This run uses the IHP SG13G2 PDK with a modified .lib file. The gates' delay, capacitance and power values were changed, so the results differ from those of the original IHP SG13G2. The other PDK files (.lef, .gds, wire RC) are unchanged.

==> config.mk <==
export PLATFORM = ihp-sg13g2
export DESIGN_NAME = lifm_line_generator
export DESIGN_NICKNAME = d
export VERILOG_FILES = /design/src/rtl/lifm_line_generator.sv
export SDC_FILE = /design/constraint.sdc
export NUM_CORES = 2
export LEC_CHECK = 0
export ABC_CLOCK_PERIOD_IN_PS = 9300
export BUFFER_PORTS_ARGS = -buffer_cell sg13g2_buf_1
export CORE_ASPECT_RATIO = 0.7
export CORE_MARGIN = 35
export CORE_UTILIZATION = 60
export CTS_CLUSTER_SIZE = 6
export DETAILED_ROUTE_END_ITERATION = 16
export LIB_FILES = /design/modified/sg13g2_stdcell_typ_1p20V_25C.lib
export PLACE_DENSITY_LB_ADDON = 0.12
export SLEW_MARGIN = 30
export SYNTH_ARGS = -nofsm -noshare
export SYNTH_HDL_FRONTEND = slang
export SYNTH_SLANG_ARGS = --single-unit
==> constraint.sdc <==
create_clock -name clk -period 9.3 [get_ports clk]
set_input_delay 0.93 -clock clk [delete_from_list [all_inputs] [get_ports clk]]
set_output_delay 0.93 -clock clk [all_outputs]
set_load 0.01 [all_outputs]
==> src/rtl/lifm_line_generator.sv <==
// Walks a single-channel IFM in SRAM and emits one lowered-IFM line (MAX_R_SIZE lanes) per weight index,
// output-position tiles outer, weight index inner; one line per MAX_R_SIZE+2 cycles when never stalled.
module lifm_line_generator #(
  parameter int WORD_WIDTH = 8,
  parameter int MAX_R_SIZE = 4,
  parameter int ADDR_WIDTH = 16
) (
  input  logic                             clk,
  input  logic                             reset,
  input  logic                             start,
  input  logic [WORD_WIDTH-1:0]            iw,
  input  logic [WORD_WIDTH-1:0]            ow,
  input  logic [WORD_WIDTH-1:0]            oh,
  input  logic [WORD_WIDTH-1:0]            fw,
  input  logic [WORD_WIDTH-1:0]            fh,
  input  logic [WORD_WIDTH-1:0]            st,
  output logic                             mem_rd_en,
  output logic [ADDR_WIDTH-1:0]            mem_addr,
  input  logic [WORD_WIDTH-1:0]            mem_rdata,
  output logic                             out_valid,
  input  logic                             out_ready,
  output logic [MAX_R_SIZE*WORD_WIDTH-1:0] lifm_line,
  output logic [WORD_WIDTH-1:0]            idx,
  output logic                             busy,
  output logic                             done
);

  localparam int WW  = WORD_WIDTH;
  localparam int AW  = ADDR_WIDTH;
  localparam int R   = MAX_R_SIZE;
  localparam int PW  = 2 * WORD_WIDTH + 1;
  localparam int FCW = $clog2(MAX_R_SIZE + 1);
  localparam logic [WW-1:0] ONE_W = WW'(1);

  typedef enum logic [1:0] {IDLE, FETCH, EMIT, DONE} state_t;

  state_t          state;
  logic [WW-1:0]   iw_r, ow_r, oh_r, fw_r, fh_r, st_r;
  logic [PW-1:0]   total_r, tile_base, lane_p;
  logic [WW-1:0]   tile_x, tile_y, lane_x, lane_y, kh, kw;
  logic [FCW-1:0]  fc;
  logic            rd_pend;

  logic            last_kw, last_idx, last_tile;
  logic [WW-1:0]   nx_kh, nx_kw, nx_tx, nx_ty;
  logic [PW-1:0]   nx_base;

  function automatic logic [AW-1:0] addr_of(input logic [WW-1:0] y, x, h, w);
    addr_of = (AW'(y) * AW'(st_r) + AW'(h)) * AW'(iw_r) + AW'(x) * AW'(st_r) + AW'(w);
  endfunction

  // Raster step of an output position with wrap at the output width; returns {y, x}.
  function automatic logic [2*WW-1:0] step_pos(input logic [WW-1:0] x, y, w);
    if (x == w - ONE_W) step_pos = {y + ONE_W, {WW{1'b0}}};
    else                step_pos = {y, x + ONE_W};
  endfunction

  assign last_kw   = (kw == fw_r - ONE_W);
  assign last_idx  = last_kw && (kh == fh_r - ONE_W);
  assign last_tile = (tile_base + PW'(R) >= total_r);

  // After a FETCH the lane walker sits on tile_base+R, which is the origin of the next tile.
  always_comb begin
    nx_kh   = kh;
    nx_kw   = kw + ONE_W;
    nx_tx   = tile_x;
    nx_ty   = tile_y;
    nx_base = tile_base;
    if (last_kw) begin
      nx_kw = '0;
      nx_kh = kh + ONE_W;
    end
    if (last_idx) begin
      nx_kh   = '0;
      nx_tx   = lane_x;
      nx_ty   = lane_y;
      nx_base = tile_base + PW'(R);
    end
  end

  always_ff @(posedge clk or posedge reset) begin
    if (reset) begin
      state     <= IDLE;
      iw_r      <= '0;
      ow_r      <= '0;
      oh_r      <= '0;
      fw_r      <= '0;
      fh_r      <= '0;
      st_r      <= '0;
      total_r   <= '0;
      tile_base <= '0;
      lane_p    <= '0;
      tile_x    <= '0;
      tile_y    <= '0;
      lane_x    <= '0;
      lane_y    <= '0;
      kh        <= '0;
      kw        <= '0;
      fc        <= '0;
      rd_pend   <= 1'b0;
      mem_rd_en <= 1'b0;
      mem_addr  <= '0;
      out_valid <= 1'b0;
      lifm_line <= '0;
      idx       <= '0;
      busy      <= 1'b0;
      done      <= 1'b0;
    end else begin
      rd_pend <= mem_rd_en;
      done    <= 1'b0;
      case (state)
        IDLE: begin
          if (start) begin
            iw_r      <= iw;
            ow_r      <= ow;
            oh_r      <= oh;
            fw_r      <= fw;
            fh_r      <= fh;
            st_r      <= st;
            total_r   <= PW'(ow) * PW'(oh);
            kh        <= '0;
            kw        <= '0;
            idx       <= '0;
            tile_base <= '0;
            tile_x    <= '0;
            tile_y    <= '0;
            busy      <= 1'b1;
            if (ow == '0 || oh == '0 || fw == '0 || fh == '0) begin
              state <= DONE;
              done  <= 1'b1;
            end else begin
              // Position (0,0) with kh=kw=0 always maps to address 0.
              state            <= FETCH;
              fc               <= '0;
              mem_rd_en        <= 1'b1;
              mem_addr         <= '0;
              {lane_y, lane_x} <= step_pos('0, '0, ow);
              lane_p           <= PW'(1);
            end
          end
        end
        FETCH: begin
          for (int j = 0; j < R; j++) begin
            if (int'(fc) == j + 1) lifm_line[j*WW +: WW] <= rd_pend ? mem_rdata : '0;
          end
          if (int'(fc) + 1 < R) begin
            mem_rd_en        <= (lane_p < total_r);
            mem_addr         <= addr_of(lane_y, lane_x, kh, kw);
            {lane_y, lane_x} <= step_pos(lane_x, lane_y, ow_r);
            lane_p           <= lane_p + PW'(1);
          end else begin
            mem_rd_en <= 1'b0;
          end
          if (int'(fc) == R) begin
            state     <= EMIT;
            out_valid <= 1'b1;
          end
          fc <= fc + FCW'(1);
        end
        EMIT: begin
          if (out_ready) begin
            out_valid <= 1'b0;
            if (last_idx && last_tile) begin
              state <= DONE;
              done  <= 1'b1;
            end else begin
              kh               <= nx_kh;
              kw               <= nx_kw;
              idx              <= last_idx ? '0 : idx + ONE_W;
              tile_base        <= nx_base;
              tile_x           <= nx_tx;
              tile_y           <= nx_ty;
              state            <= FETCH;
              fc               <= '0;
              mem_rd_en        <= 1'b1;
              mem_addr         <= addr_of(nx_ty, nx_tx, nx_kh, nx_kw);
              {lane_y, lane_x} <= step_pos(nx_tx, nx_ty, ow_r);
              lane_p           <= nx_base + PW'(1);
            end
          end
        end
        DONE: begin
          state <= IDLE;
          busy  <= 1'b0;
        end
        default: state <= IDLE;
      endcase
    end
  end

endmodule

==> ihp-sg13g2_excerpts/config.mk <==
# Excerpt of ihp-sg13g2/config.mk
# A value set with ?= is a default, which the design's own settings replace.
export DONT_USE_CELLS += \
sg13g2_lgcp_1 \
sg13g2_sighold \
sg13g2_slgcp_1 \
sg13g2_dfrbp_2
export IO_PLACER_V ?= Metal2
export IO_PLACER_H ?= Metal3
export MIN_ROUTING_LAYER    ?= Metal2
export MAX_ROUTING_LAYER    ?= Metal5
==> ihp-sg13g2_excerpts/tech.lef <==
# Excerpt of ihp-sg13g2/lef/sg13g2_tech.lef
LAYER Metal2
  TYPE ROUTING ;
  DIRECTION VERTICAL ;
  PITCH 0.48 ;
  WIDTH 0.20 ;
END Metal2
LAYER Metal3
  TYPE ROUTING ;
  DIRECTION HORIZONTAL ;
  PITCH 0.42 ;
  WIDTH 0.20 ;
END Metal3
LAYER Metal4
  TYPE ROUTING ;
  DIRECTION VERTICAL ;
  PITCH 0.48 ;
  WIDTH 0.20 ;
END Metal4
LAYER Metal5
  TYPE ROUTING ;
  DIRECTION HORIZONTAL ;
  PITCH 0.42 ;
  WIDTH 0.20 ;
END Metal5
# Excerpt of ihp-sg13g2/lef/sg13g2_stdcell.lef
SITE CoreSite
  CLASS CORE ;
  SIZE 0.48 BY 3.78 ;
END CoreSite
==> ihp-sg13g2_excerpts/setRC.tcl <==
# Excerpt of ihp-sg13g2/setRC.tcl
# Resistance in kohm and capacitance in pF, per um of wire. Final timing uses extracted values instead.
set_layer_rc -layer Metal2 -resistance 2.53519E-03 -capacitance 1.69121E-04
set_layer_rc -layer Metal3 -resistance 1.54329E-03 -capacitance 1.82832E-04
set_layer_rc -layer Metal4 -resistance 6.31424E-04 -capacitance 1.66454E-04
set_layer_rc -layer Metal5 -resistance 6.84051E-04 -capacitance 8.57431E-05
set_wire_rc -signal -resistance 2.07259E-03 -capacitance 1.73072E-04
set_wire_rc -clock -resistance 2.48603E-03 -capacitance 1.44812E-04
==> ihp-sg13g2_excerpts/modified/cells.lib <==
/* modified .lib: these are not the original PDK's values */
/* An excerpt, not the whole library; the values are the modified ones that the flow read. It holds,
   for a selection of cell families, the type with the most total area after synthesis. It also
   covers part of the worst setup path after layout. Some of that path's arcs have their delay
   table, with only the index points near the path's slews and loads. Where several tables fit an
   arc's edges, the slowest sets its delay; tables that set no delay on this path are left out.
   Further tables are examples, with their first few index points only. Everything else is left out.
   */
/* /design/modified/sg13g2_stdcell_typ_1p20V_25C.lib (modified) */
library (sg13g2_stdcell_typ_1p20V_25C) {
  delay_model : table_lookup;
  capacitive_load_unit (1,pf);
  leakage_power_unit : "1pW";
  time_unit : "1ns";
  voltage_unit : "1V";
  input_threshold_pct_fall : 50;
  input_threshold_pct_rise : 50;
  nom_voltage : 1.2;
  output_threshold_pct_fall : 50;
  output_threshold_pct_rise : 50;
  slew_lower_threshold_pct_fall : 20;
  slew_lower_threshold_pct_rise : 20;
  slew_upper_threshold_pct_fall : 80;
  slew_upper_threshold_pct_rise : 80;
  power_lut_template (POWER_7x7ds1) {
    variable_1 : input_transition_time;
    variable_2 : total_output_net_capacitance;
  }
  lu_table_template (TIMING_DELAY_7x7ds1) {
    variable_1 : input_net_transition;
    variable_2 : total_output_net_capacitance;
  }
  power_lut_template (passive_POWER_7x1ds1) {
    variable_1 : input_transition_time;
  }
  cell (sg13g2_a21o_2) {
    area : 14.5152;
    pin (X) {
      direction : "output";
      function : "((A1*A2)+B1)";
      max_capacitance : 0.6;
      timing () {
        related_pin : "A2";
        timing_sense : positive_unate;
        timing_type : combinational;
        when : "!B1";
        cell_fall (TIMING_DELAY_7x7ds1) {
          index_1 ("0.0186, 0.0966, 0.174");
          index_2 ("0.001, 0.0468");
          values ( \
            "0.129457, 0.209183", \
            "0.162477, 0.242264", \
            "0.187381, 0.268502" \
          );
        }
      }
    }
    pin (A1) {
      direction : "input";
      capacitance : 0.00284076;
    }
    pin (A2) {
      direction : "input";
      capacitance : 0.00283453;
    }
    pin (B1) {
      direction : "input";
      capacitance : 0.00269356;
    }
  }
  cell (sg13g2_a21oi_1) {
    area : 9.072;
    cell_leakage_power : 184.308;
    pin (Y) {
      direction : "output";
      function : "!((A1*A2)+B1)";
      max_capacitance : 0.3;
    }
    pin (A1) {
      direction : "input";
      capacitance : 0.00295364;
    }
    pin (A2) {
      direction : "input";
      capacitance : 0.0029885;
    }
    pin (B1) {
      direction : "input";
      capacitance : 0.00282072;
    }
  }
  cell (sg13g2_and2_1) {
    area : 9.072;
    cell_leakage_power : 177.517;
    pin (X) {
      direction : "output";
      function : "(A*B)";
      max_capacitance : 0.3;
      timing () {
        related_pin : "A";
        timing_sense : positive_unate;
        timing_type : combinational;
        cell_rise (TIMING_DELAY_7x7ds1) {
          index_1 ("0.0186, 0.0966, 0.174");
          index_2 ("0.001, 0.0234, 0.039");
          values ( \
            "0.110717, 0.225587, 0.298571", \
            "0.164474, 0.280969, 0.353826", \
            "0.19975, 0.317626, 0.39086" \
          );
        }
      }
    }
    pin (A) {
      direction : "input";
      capacitance : 0.00266969;
    }
    pin (B) {
      direction : "input";
      capacitance : 0.00266293;
    }
  }
  cell (sg13g2_buf_1) {
    area : 7.2576;
    cell_leakage_power : 170.991;
    pin (X) {
      direction : "output";
      function : "A";
      max_capacitance : 0.3;
    }
    pin (A) {
      direction : "input";
      capacitance : 0.00262553;
    }
  }
  cell (sg13g2_buf_2) {
    area : 9.072;
    pin (X) {
      direction : "output";
      function : "A";
      max_capacitance : 0.6;
      timing () {
        related_pin : "A";
        timing_sense : positive_unate;
        timing_type : combinational;
        cell_fall (TIMING_DELAY_7x7ds1) {
          index_1 ("0.0186, 0.0966, 0.174, 0.3294");
          index_2 ("0.001, 0.0468, 0.078");
          values ( \
            "0.0598267, 0.120117, 0.154552", \
            "0.0953821, 0.156946, 0.191465", \
            "0.118758, 0.182189, 0.216857", \
            "0.151737, 0.219831, 0.254442" \
          );
        }
      }
    }
    pin (A) {
      direction : "input";
      capacitance : 0.00303834;
    }
  }
  cell (sg13g2_dfrbpq_1) {
    area : 48.9888;
    cell_leakage_power : 730.038;
    pin (Q) {
      direction : "output";
      function : "IQ";
      max_capacitance : 0.3;
    }
    pin (CLK) {
      direction : "input";
      capacitance : 0.00315744;
      internal_power () {
        rise_power (passive_POWER_7x1ds1) {
          index_1 ("0.0186, 0.0966, 0.174");
          values ( \
            "0.0182272, 0.0175898, 0.0176334" \
          );
        }
      }
    }
    pin (D) {
      direction : "input";
      capacitance : 0.00161837;
    }
    pin (RESET_B) {
      direction : "input";
      capacitance : 0.00579879;
    }
    ff (IQ,IQN) {
      clear : "RESET_B'";
      clocked_on : "CLK";
      next_state : "D";
    }
  }
  cell (sg13g2_dfrbpq_2) {
    area : 50.8032;
    pin (Q) {
      direction : "output";
      function : "IQ";
      max_capacitance : 0.6;
      timing () {
        related_pin : "CLK";
        timing_sense : non_unate;
        timing_type : rising_edge;
        cell_fall (TIMING_DELAY_7x7ds1) {
          index_1 ("0.0186, 0.0966");
          index_2 ("0.001, 0.0468");
          values ( \
            "0.18014, 0.247503", \
            "0.220723, 0.288008" \
          );
        }
      }
    }
    pin (CLK) {
      direction : "input";
      capacitance : 0.00316813;
    }
    pin (D) {
      direction : "input";
      capacitance : 0.00162254;
    }
    pin (RESET_B) {
      direction : "input";
      capacitance : 0.00584902;
    }
    ff (IQ,IQN) {
      clear : "RESET_B'";
      clocked_on : "CLK";
      next_state : "D";
    }
  }
  cell (sg13g2_inv_1) {
    area : 5.4432;
    cell_leakage_power : 79.384;
    pin (Y) {
      direction : "output";
      function : "!(A)";
      max_capacitance : 0.3;
      timing () {
        related_pin : "A";
        timing_sense : negative_unate;
        timing_type : combinational;
        cell_rise (TIMING_DELAY_7x7ds1) {
          index_1 ("0.0186, 0.0966, 0.174");
          index_2 ("0.001, 0.0234");
          values ( \
            "0.0324922, 0.134137", \
            "0.0629368, 0.201259", \
            "0.0781457, 0.254427" \
          );
        }
      }
    }
    pin (A) {
      direction : "input";
      capacitance : 0.00346961;
    }
  }
  cell (sg13g2_mux2_1) {
    area : 18.144;
    cell_leakage_power : 243.876;
    pin (X) {
      direction : "output";
      function : "(!S*A0)+(S*A1)";
      max_capacitance : 0.3;
      timing () {
        related_pin : "A0";
        timing_sense : positive_unate;
        timing_type : combinational;
        cell_rise (TIMING_DELAY_7x7ds1) {
          index_1 ("0.0186, 0.0966");
          index_2 ("0.001, 0.0234, 0.039");
          values ( \
            "0.0839835, 0.159055, 0.206242", \
            "0.121735, 0.19716, 0.24445" \
          );
        }
      }
    }
    pin (A0) {
      direction : "input";
      capacitance : 0.00278055;
    }
    pin (A1) {
      direction : "input";
      capacitance : 0.00288461;
    }
    pin (S) {
      direction : "input";
      capacitance : 0.00505031;
    }
  }
  cell (sg13g2_nand2_1) {
    area : 7.2576;
    cell_leakage_power : 144.617;
    pin (Y) {
      direction : "output";
      function : "!(A*B)";
      max_capacitance : 0.3;
      internal_power () {
        related_pin : "B";
        rise_power (POWER_7x7ds1) {
          index_1 ("0.0186, 0.0966");
          index_2 ("0.001, 0.0234");
          values ( \
            "0.00234014, 0.00251714", \
            "0.00215713, 0.00235383" \
          );
        }
      }
    }
    pin (A) {
      direction : "input";
      capacitance : 0.00412688;
    }
    pin (B) {
      direction : "input";
      capacitance : 0.00425871;
    }
  }
  cell (sg13g2_nand3_1) {
    area : 9.072;
    pin (Y) {
      direction : "output";
      function : "!(A*B*C)";
      max_capacitance : 0.3;
      timing () {
        related_pin : "C";
        timing_sense : negative_unate;
        timing_type : combinational;
        cell_fall (TIMING_DELAY_7x7ds1) {
          index_1 ("0.174, 0.3294");
          index_2 ("0.001, 0.0234");
          values ( \
            "0.121865, 0.305223", \
            "0.150364, 0.360423" \
          );
        }
      }
    }
    pin (A) {
      direction : "input";
      capacitance : 0.00411807;
    }
    pin (B) {
      direction : "input";
      capacitance : 0.00430357;
    }
    pin (C) {
      direction : "input";
      capacitance : 0.00426021;
    }
  }
  cell (sg13g2_nor2_1) {
    area : 7.2576;
    cell_leakage_power : 93.7036;
    pin (Y) {
      direction : "output";
      function : "!(A+B)";
      max_capacitance : 0.3;
    }
    pin (A) {
      direction : "input";
      capacitance : 0.00343597;
    }
    pin (B) {
      direction : "input";
      capacitance : 0.00329854;
    }
  }
  cell (sg13g2_nor4_2) {
    area : 21.7728;
    pin (Y) {
      direction : "output";
      function : "!(A+B+C+D)";
      max_capacitance : 0.6;
      timing () {
        related_pin : "A";
        timing_sense : negative_unate;
        timing_type : combinational;
        cell_rise (TIMING_DELAY_7x7ds1) {
          index_1 ("0.0186, 0.0966");
          index_2 ("0.001, 0.0468");
          values ( \
            "0.162358, 0.563726", \
            "0.199524, 0.601695" \
          );
        }
      }
    }
    pin (A) {
      direction : "input";
      capacitance : 0.00650753;
    }
    pin (B) {
      direction : "input";
      capacitance : 0.00646039;
    }
    pin (C) {
      direction : "input";
      capacitance : 0.00640943;
    }
    pin (D) {
      direction : "input";
      capacitance : 0.00625339;
    }
  }
  cell (sg13g2_o21ai_1) {
    area : 9.072;
    cell_leakage_power : 181.095;
    pin (Y) {
      direction : "output";
      function : "!((A1+A2)*B1)";
      max_capacitance : 0.3;
      timing () {
        related_pin : "A1";
        timing_sense : negative_unate;
        timing_type : combinational;
        cell_rise (TIMING_DELAY_7x7ds1) {
          index_1 ("0.0966, 0.174, 0.3294");
          index_2 ("0.001, 0.0234");
          values ( \
            "0.0924879, 0.248351", \
            "0.110467, 0.275252", \
            "0.135975, 0.324485" \
          );
        }
      }
    }
    pin (A1) {
      direction : "input";
      capacitance : 0.00468645;
    }
    pin (A2) {
      direction : "input";
      capacitance : 0.00464343;
    }
    pin (B1) {
      direction : "input";
      capacitance : 0.00446139;
    }
  }
  cell (sg13g2_or2_1) {
    area : 9.072;
    cell_leakage_power : 212.556;
    pin (X) {
      direction : "output";
      function : "(A+B)";
      max_capacitance : 0.3;
    }
    pin (A) {
      direction : "input";
      capacitance : 0.0025675;
    }
    pin (B) {
      direction : "input";
      capacitance : 0.002389;
    }
  }
  cell (sg13g2_or3_1) {
    area : 12.7008;
    pin (X) {
      direction : "output";
      function : "(A+B+C)";
      max_capacitance : 0.3;
      timing () {
        related_pin : "B";
        timing_sense : positive_unate;
        timing_type : combinational;
        cell_fall (TIMING_DELAY_7x7ds1) {
          index_1 ("0.0186, 0.0966");
          index_2 ("0.001, 0.0234");
          values ( \
            "0.174226, 0.276208", \
            "0.21253, 0.314877" \
          );
        }
      }
    }
    pin (A) {
      direction : "input";
      capacitance : 0.002698;
    }
    pin (B) {
      direction : "input";
      capacitance : 0.00262874;
    }
    pin (C) {
      direction : "input";
      capacitance : 0.0024992;
    }
  }
  cell (sg13g2_xnor2_1) {
    area : 14.5152;
    cell_leakage_power : 214.244;
    pin (Y) {
      direction : "output";
      function : "!(A^B)";
      max_capacitance : 0.3;
      internal_power () {
        related_pin : "B";
        rise_power (POWER_7x7ds1) {
          index_1 ("0.0186, 0.0966");
          index_2 ("0.001, 0.0234, 0.039");
          values ( \
            "0.00994333, 0.009902, 0.00967641", \
            "0.00952184, 0.0097189, 0.00967101" \
          );
        }
      }
    }
    pin (A) {
      direction : "input";
      capacitance : 0.00708346;
    }
    pin (B) {
      direction : "input";
      capacitance : 0.00641127;
    }
  }
  cell (sg13g2_xor2_1) {
    area : 14.5152;
    pin (X) {
      direction : "output";
      function : "(A^B)";
      max_capacitance : 0.3;
      timing () {
        related_pin : "B";
        timing_sense : positive_unate;
        timing_type : combinational;
        when : "!A";
        cell_rise (TIMING_DELAY_7x7ds1) {
          index_1 ("0.0186, 0.0966");
          index_2 ("0.0234, 0.039");
          values ( \
            "0.366025, 0.525991", \
            "0.426305, 0.587626" \
          );
        }
      }
    }
    pin (A) {
      direction : "input";
      capacitance : 0.00723904;
    }
    pin (B) {
      direction : "input";
      capacitance : 0.00647087;
    }
  }
}
The following results are with the modified .lib, not the original.
**Word-level counts from Yosys, hierarchy flattened**

Index checks and enable logic that the tools add are counted.

- Register bits after elaboration: 204
- Bits in latches: 0
- Memory bits (writable): 0
- Memory bits (read-only): 0
- Bits of input ports: 60
- Output and inout port bits: 60
- Word-level logic and storage cells: 186
- Memories: 0

- $add $sub $neg: 22
- Multiply operators: 7
- Div/mod/pow operators: 0
- $lt $le $gt $ge: 3
- Equal/unequal tests: 18
- Shift-type cells: 0
- Muxes and demuxes: 82
- Bitwise operators: 0
- Reduce and logical (&&, ||, !) cells: 27

Operator list:

| cell | number |
|---|---|
| $mux W8 | 28 |
| $mux W17 | 9 |
| $mux W16 | 7 |
| $mul A8 B8 Y16 | 5 |
| $pmux W8 S2 | 5 |
| $add A16 B8 Y16 | 4 |
| $add A8 B1 Y8 const B | 7 |
| $pmux W17 S3 | 1 |
| $pmux W16 S3 | 1 |
| $pmux W8 S3 | 2 |
| $logic_not A8 Y1 | 5 |
| $add A17 B1 Y17 const B | 2 |
| $pmux W17 S2 | 1 |
| $add A16 B16 Y16 | 2 |
| $eq A8 B8 Y1 | 4 |
| $mul A16 B8 Y16 | 2 |
| $sub A8 B1 Y8 const B | 4 |
| $add A17 B3 Y17 const B | 1 |
| $ge A17 B16 Y1 | 1 |
| $lt A17 B16 Y1 | 1 |
| $ne A2 B2 Y1 const B | 7 |
| $mux W1 | 12 |
| $mux W3 | 4 |
| $reduce_and A2 Y1 | 6 |
| 23 further kinds | 38 |

**Longest topological paths before layout**

- Depth in word-level cells: 12
- Mapped depth: 48
- Depth with buffers taken out: 32

**Worst setup path before layout**

OpenSTA, ideal clock, no wires.

- Path kind: register -> register
- Start: reg fw_r[0]
- End: reg mem_addr[14]
- Library setup time: 0.140 ns
- Arrival: 9.111 ns
- Required time: 9.160 ns
- Slack: 0.048 ns
- Cell stages (with the launch flop): 41
- Path buffers: 9
- Clock period less this slack: 9.252 ns
- Cells stage by stage: dfrbpq_1 > buf_8 > nor4_2 > xnor2_1 > a221oi_1 > buf_4 > or4_1 > buf_4 > nor3_2 > buf_4 > buf_2 > buf_1 > nand3b_1 > nand3_1 > buf_1 > xor2_1 > nand2_1 > xnor2_1 > [5 not listed] > nand2_1 > xnor2_1 > xnor2_1 > xnor2_1 > xnor2_1 > xnor2_1 > xnor2_1 > xnor2_1 > a21o_1 > nand4_1 > buf_8 > nor4_1 > nor4_2 > and2_2 > o21ai_1 > xnor2_1 > a22oi_1 > o21ai_1

- Cells in the longest elaborated chain, start to end: 12
- Elaborated cells on any way between the ends: 20
- Classes of those cells: 4 x add/sub; 3 x mul; 2 x eq/ne; 8 x mux; 3 x reduce/logical

RTL lines:

| item | RTL line | text |
|---|---|---|
| start: declaration | 38 | `logic [WW-1:0] iw_r, ow_r, oh_r, fw_r, fh_r, st_r;` |
| start signal: assignment | 117 | `fw_r <= fw;` |
| $sub A8 B1 Y8 (*) | 58 | `assign last_kw = (kw == fw_r - ONE_W);` |
| $eq A8 B8 Y1 (*) | 58 |  |
| $logic_and A1 B1 Y1 | 59 | `assign last_idx = last_kw && (kh == fh_r - ONE_W);` |
| $mux W8 | 73 | `if (last_idx) begin` |
| $mul A8 B8 Y16 | 49 | `addr_of = (AW'(y) * AW'(st_r) + AW'(h)) * AW'(iw_r) + AW'(x) * AW'(st_r) + AW'(w);` |
| $add A16 B8 Y16 | 49 |  |
| $mul A16 B8 Y16 | 49 |  |
| $add A16 B16 Y16 | 49 |  |
| $add A16 B8 Y16 | 49 |  |
| $mux W16 | 163 | `if (last_idx && last_tile) begin` |
| $mux W16 | 161 | `if (out_ready) begin` |
| $pmux W16 S3 | 111 | `case (state)` |
| end signal: assignment | 148 | `mem_addr <= addr_of(lane_y, lane_x, kh, kw);` |
| end signal: assignment | 176 | `mem_addr <= addr_of(nx_ty, nx_tx, nx_kh, nx_kw);` |
| end: declaration | 18 | `output logic [ADDR_WIDTH-1:0] mem_addr,` |

Mark *: on every way between the ends. The rest lies on a longest branch, timed or not. The select of a mux whose other input is x is not followed.
A chain may end at the register's enable or synchronous reset.

**Worst setup path after layout**

- Start: reg fw_r[3]
- End: reg mem_addr[12]

Same word-level chain as after synthesis.

**Cells and area after synthesis, for the excerpt's cell types**

Instances and area:

| cell | number | area of all instances (um^2) |
|---|---|---|
| dfrbpq_1 | 202 | 9,895.7 |
| xnor2_1 | 637 | 9,246.2 |
| nand2_1 | 822 | 5,965.7 |
| o21ai_1 | 582 | 5,279.9 |
| buf_1 | 632 | 4,586.8 |
| xor2_1 | 265 | 3,846.5 |
| a21oi_1 | 373 | 3,383.9 |
| nor2_1 | 456 | 3,309.5 |
| mux2_1 | 144 | 2,612.7 |
| and2_1 | 205 | 1,859.8 |
| nand3_1 | 158 | 1,433.4 |
| inv_1 | 193 | 1,050.5 |
| or2_1 | 97 | 880.0 |
| or3_1 | 42 | 533.4 |
| buf_2 | 30 | 272.2 |
| nor4_2 | 6 | 130.6 |
| types not in the excerpt (21) | 968 | 10,797.1 |
| total | 5,812 | 65,084.0 |

**Slew, load and delay along the final worst setup path**

Loads are pin plus wire capacitance. Wire resistance can move a delay away from a plain table lookup.

- Path kind: register -> register
- Launch clock arrival: 0.2743 ns

Arc by arc:

| cell | arc | edges | input wire delay (ns) | slew at the input (ns) | load (pF) | arc delay (ns) |
|---|---|---|---|---|---|---|
| dfrbpq_2 | CLK to Q | rise to fall | 0.0000 | 0.0219 | 0.0276 | 0.2208 |
| nor4_2 | A to Y | fall to rise | 0.0003 | 0.0591 | 0.0060 | 0.2257 |
| buf_2 | A to X | rise to rise | 0.0001 | 0.1660 | 0.0174 | 0.1381 |
| buf_2 | A to X | rise to rise | 0.0004 | 0.0492 | 0.0133 | 0.0878 |
| a22oi_1 | A1 to Y | rise to fall | 0.0001 | 0.0378 | 0.0032 | 0.0639 |
| or3_1 | B to X | fall to fall | 0.0000 | 0.0685 | 0.0233 | 0.3002 |
| nor4_2 | D to Y | fall to rise | 0.0007 | 0.1263 | 0.0118 | 0.2336 |
| nand3_1 | C to Y | rise to fall | 0.0001 | 0.2423 | 0.0134 | 0.2426 |
| buf_2 | A to X | fall to fall | 0.0002 | 0.1787 | 0.0389 | 0.1719 |
| buf_2 | A to X | fall to fall | 0.0002 | 0.0734 | 0.0385 | 0.1345 |
| buf_4 | A to X | fall to fall | 0.0005 | 0.0704 | 0.0390 | 0.1113 |
| buf_2 | A to X | fall to fall | 0.0007 | 0.0434 | 0.0332 | 0.1135 |
| [29 not listed] | - | - | - | - | - | - |
| buf_1 | A to X | rise to rise | 0.0000 | 0.0241 | 0.0029 | 0.0565 |
| buf_1 | A to X | rise to rise | 0.0000 | 0.0217 | 0.0091 | 0.0733 |
| nand2_1 | A to Y | rise to fall | 0.0000 | 0.0447 | 0.0041 | 0.0632 |
| a21o_2 | A2 to X | fall to fall | 0.0000 | 0.0676 | 0.0321 | 0.2041 |
| buf_2 | A to X | fall to fall | 0.0006 | 0.0770 | 0.0360 | 0.1330 |
| nor4_1 | D to Y | fall to rise | 0.0001 | 0.0665 | 0.0103 | 0.2902 |
| nor4_2 | C to Y | rise to fall | 0.0002 | 0.3302 | 0.0100 | 0.1728 |
| nand3_1 | C to Y | fall to rise | 0.0001 | 0.1195 | 0.0093 | 0.1194 |
| xor2_1 | B to X | rise to rise | 0.0002 | 0.0884 | 0.0261 | 0.4470 |
| buf_1 | A to X | rise to rise | 0.0012 | 0.4244 | 0.0044 | 0.1526 |
| a22oi_1 | A2 to Y | rise to fall | 0.0000 | 0.0410 | 0.0068 | 0.0848 |
| o21ai_1 | A1 to Y | fall to rise | 0.0001 | 0.1179 | 0.0034 | 0.1143 |

- Arrival: 9.2947 ns
- Required time: 9.4514 ns
- Slack: 0.1567 ns

The following results are with the modified .lib, not the original.
==> impl_metrics.tcl <==
set metrics [dict create \
    setup_slack_ps 157 \
    yosysTopAreaCell "dfrbpq_1" \
    slowest_delay_ps 450 \
    drc 0 \
    powerDensity_nw_per_um2 121 \
    wl_metal2_mm 75.2 \
    cts_buffer_depth 3 \
    final_cell_mix "nand2_1 (810), buf_1 (759), xnor2_1 (637), o21ai_1 (582), nor2_1 (448)" \
    tightest_slew_ps 1260 \
    die_h_um 346 \
    holdPathEnd "rd_pend" \
    antenna_found_initial 0 \
    syn2layout_area_growth_pct 7.24 \
    netlist_instances 5812 \
    clkSlewWorstSetupHoldPaths_ps 30 \
    gr-total-overflow 0 \
    ff2ff_setup_slack_ps 160 \
    slowest_stage "xor2_1" \
    yosys-top-cells-area "dfrbpq_1 (15%), xnor2_1 (14%), nand2_1 (9.2%)" \
    synth_cell_types 37 \
    wl_per_cell_um 28.0 \
    rr_endpoint "mem_addr[12]" \
    drv_fanout 0 \
    critPathKind "reg2reg" \
    final_util_pct 65.2 \
    finalSetupViolations 0 \
    grtUsageTotal_pct 13.1 \
    worst_setup_path_end_kind "register" \
    ff2ff_path_depth 52 \
    fp-row-count 72 \
    ys_seq_area_share_pct 15.2 \
    hold_depth 0 \
    wl_mm 171 \
    finalHoldViolations 0 \
    post-place-cells 5709 \
    htree_levels 3 \
    routed-wl-metal4_mm 12.3 \
    io_buffer_count 119 \
    whs_ps 245 \
    status "finished, final reports clean" \
    finalNetCount 6181 \
    cts_made_buffers 43 \
    tapCellCount 0 \
    hp-start "mem_rd_en" \
    slew_headroom_pct 49.9 \
    io_pins 120 \
    root_buffer "buf_16" \
    p_total_mw 8.44 \
    min_path_type "reg2reg" \
    crit_top_cell "xnor2_1" \
    drtAntennaViolNets 0 \
    netlist_area_um2 65100 \
    rsz0062_at_grt "true" \
    final.min_clock_period_ps 9140 \
    gp_congestion 0.558 \
    worstReg2RegStart "fw_r[3]" \
    start_kind "register" \
    critPathRequiredTime_ps 9450 \
    post-route-period-util_pct 98.3 \
    dp_hpwl_mm 137 \
    ys_ff_latch 202 \
    final_common_cell "nand2_1" \
    vias_per_cell 6.60 \
    cts_sinks 202 \
    max_clock_freq_mhz 109 \
    avgSynthCellArea_um2 11.2 \
    critical_path_arrival_ps 9290 \
    fillers 5950 \
    initial_core_util_pct 60.8 \
    finalNonFillerCells 6126 \
    drtIter0Drc 2722 \
    cts_hold_buf 0 \
    grt_start_max_net_pins 9 \
    grt_pass1_vias 37530 \
    grt_pass1_wl_mm 253 \
    synth.top_cell.area_share_pct 15.2 \
    cp_max_fo 7 \
    drv_slew 0 \
    die_area_um2 160000 \
    syn-num-nets 5872 \
    chipWidth_um 464 \
    yosys_warnings 1 \
    first_pass_iters 5 \
    drive_gt1_share_pct 5.37 \
    fin_skew_ps 23.5 \
    cts_tree "built" \
    max-cap-violations 0 \
    n_antenna_cell 0 \
    design.core.area_um2 107000 \
    leakagePower_nw 4550 \
    vdd_drop_max_mv 6.71 \
    dp_slack_ps -1600 \
    via_count 40404 \
    wl_metal3_mm 82.2 \
    clock_latency_ps 300 \
]
[flip-flops by register name, indices dropped and copies added, names as in the netlist, 15 cells and up]
register	cells
lane_p	17
lifm_line	32
mem_addr	16
tile_base	15
total_r	16
[critical path, delay by kind of cell, from the launching register on]
kind / cells / cell delay (ps)
AND/OR/NAND/NOR: 10 / 1920
XOR/XNOR: 14 / 3580
flip-flops: 1 / 220
AO/OA/AOI/OAI: 6 / 770
buffers and inverters: 22 / 2510
[what timing repair did]
action / 4_1_cts / 5_1_grt
setup buffers: 138 / 229
gates cloned: 0 / 0
pin swaps: 87 / 199
endpoints found under the setup margin: 8 / 7
resized for setup: 10 / 107
[final cells by class]
cell class	count	area (µm²)	area share, %
Multi-Input combinational cell	4737	49300	70.7
Sequential cell	202	9910	14.2
Timing Repair Buffer	943	7280	10.4
Clock buffer	49	2220	3.18
Inverter	194	1060	1.52
Clock inverter	1	7.26	0.0104
[synth_stat cells]
cell type,number
and4_1,19
dfrbpq_1,202
mux4_1,1
and2_2,1
or3_1,42
nand3_1,158
nor3_2,4
buf_1,632
nand2_2,1
a21oi_1,373
buf_2,30
or4_1,12
nand3b_1,29
o21ai_1,582
nor4_2,6
xnor2_1,637
a221oi_1,66
xor2_1,265
buf_8,4
inv_2,1
or2_1,97
and3_1,48
and2_1,205
nor2_1,456
nand2_1,822
a21o_1,146
a22oi_1,154
mux2_1,144
nand4_1,61
buf_4,13
nor2b_1,106
nor4_1,49
nand2b_1,136
or3_2,1
nor3_1,113
inv_1,193
and3_2,3
[report_power, final]
| part | switching [mW] | internal (mW) |
|---|---|---|
| combinational | 2.20 | 1.78 |
| clock | 0.376 | 1.38 |
| sequential | 0.211 | 2.50 |
| total | 2.78 | 5.65 |
[per-stage QoR]
step	setup TNS, ps	instance area, µm²
6_report	0	69800
4_1_cts	-21.6	67500
5_1_grt	-1230	69800
2_1_floorplan	0	65100
3_3_place_gp	-6960	64200
3_5_place_dp	-8160	64200
[metal layers]
metal   vias up  global-route usage, %  part of all wire (%)
Metal3     1863                   23.4                    48
Metal5        -                  0.317                  0.90
Metal2    18496                   28.4                    44
Metal1    19953                      -                     -
Metal4       92                  0.737                   7.2
[worst max path at each step]
stage                     startpoint      endpoint  slack, ps  cells after the start
after floorplan              fw_r[0]  mem_addr[14]         50                     40
after global placement       fw_r[1]  mem_addr[12]      -1450                     34
after detailed placement     fw_r[0]  mem_addr[12]      -1600                     36
after CTS                    fw_r[3]  mem_addr[12]        -20                     37
after global routing         fw_r[3]  mem_addr[12]       -380                     45
final                        fw_r[3]  mem_addr[12]        160                     52
[cells by family (layout without fill, tap and decap cells)]
kind of cell,Yosys count,count (layout),synth area share (%)
DFF,202,202,15.2
buffers and inverters,873,1187,9.53
muxes,145,145,4.07
xor gates and xnor gates,902,902,20.1
AOI/OAI and AO/OA,1321,1321,20.2
and+or+nand+nor,2369,2369,30.9
No activity file was read; power rests on OpenSTA's default activity.
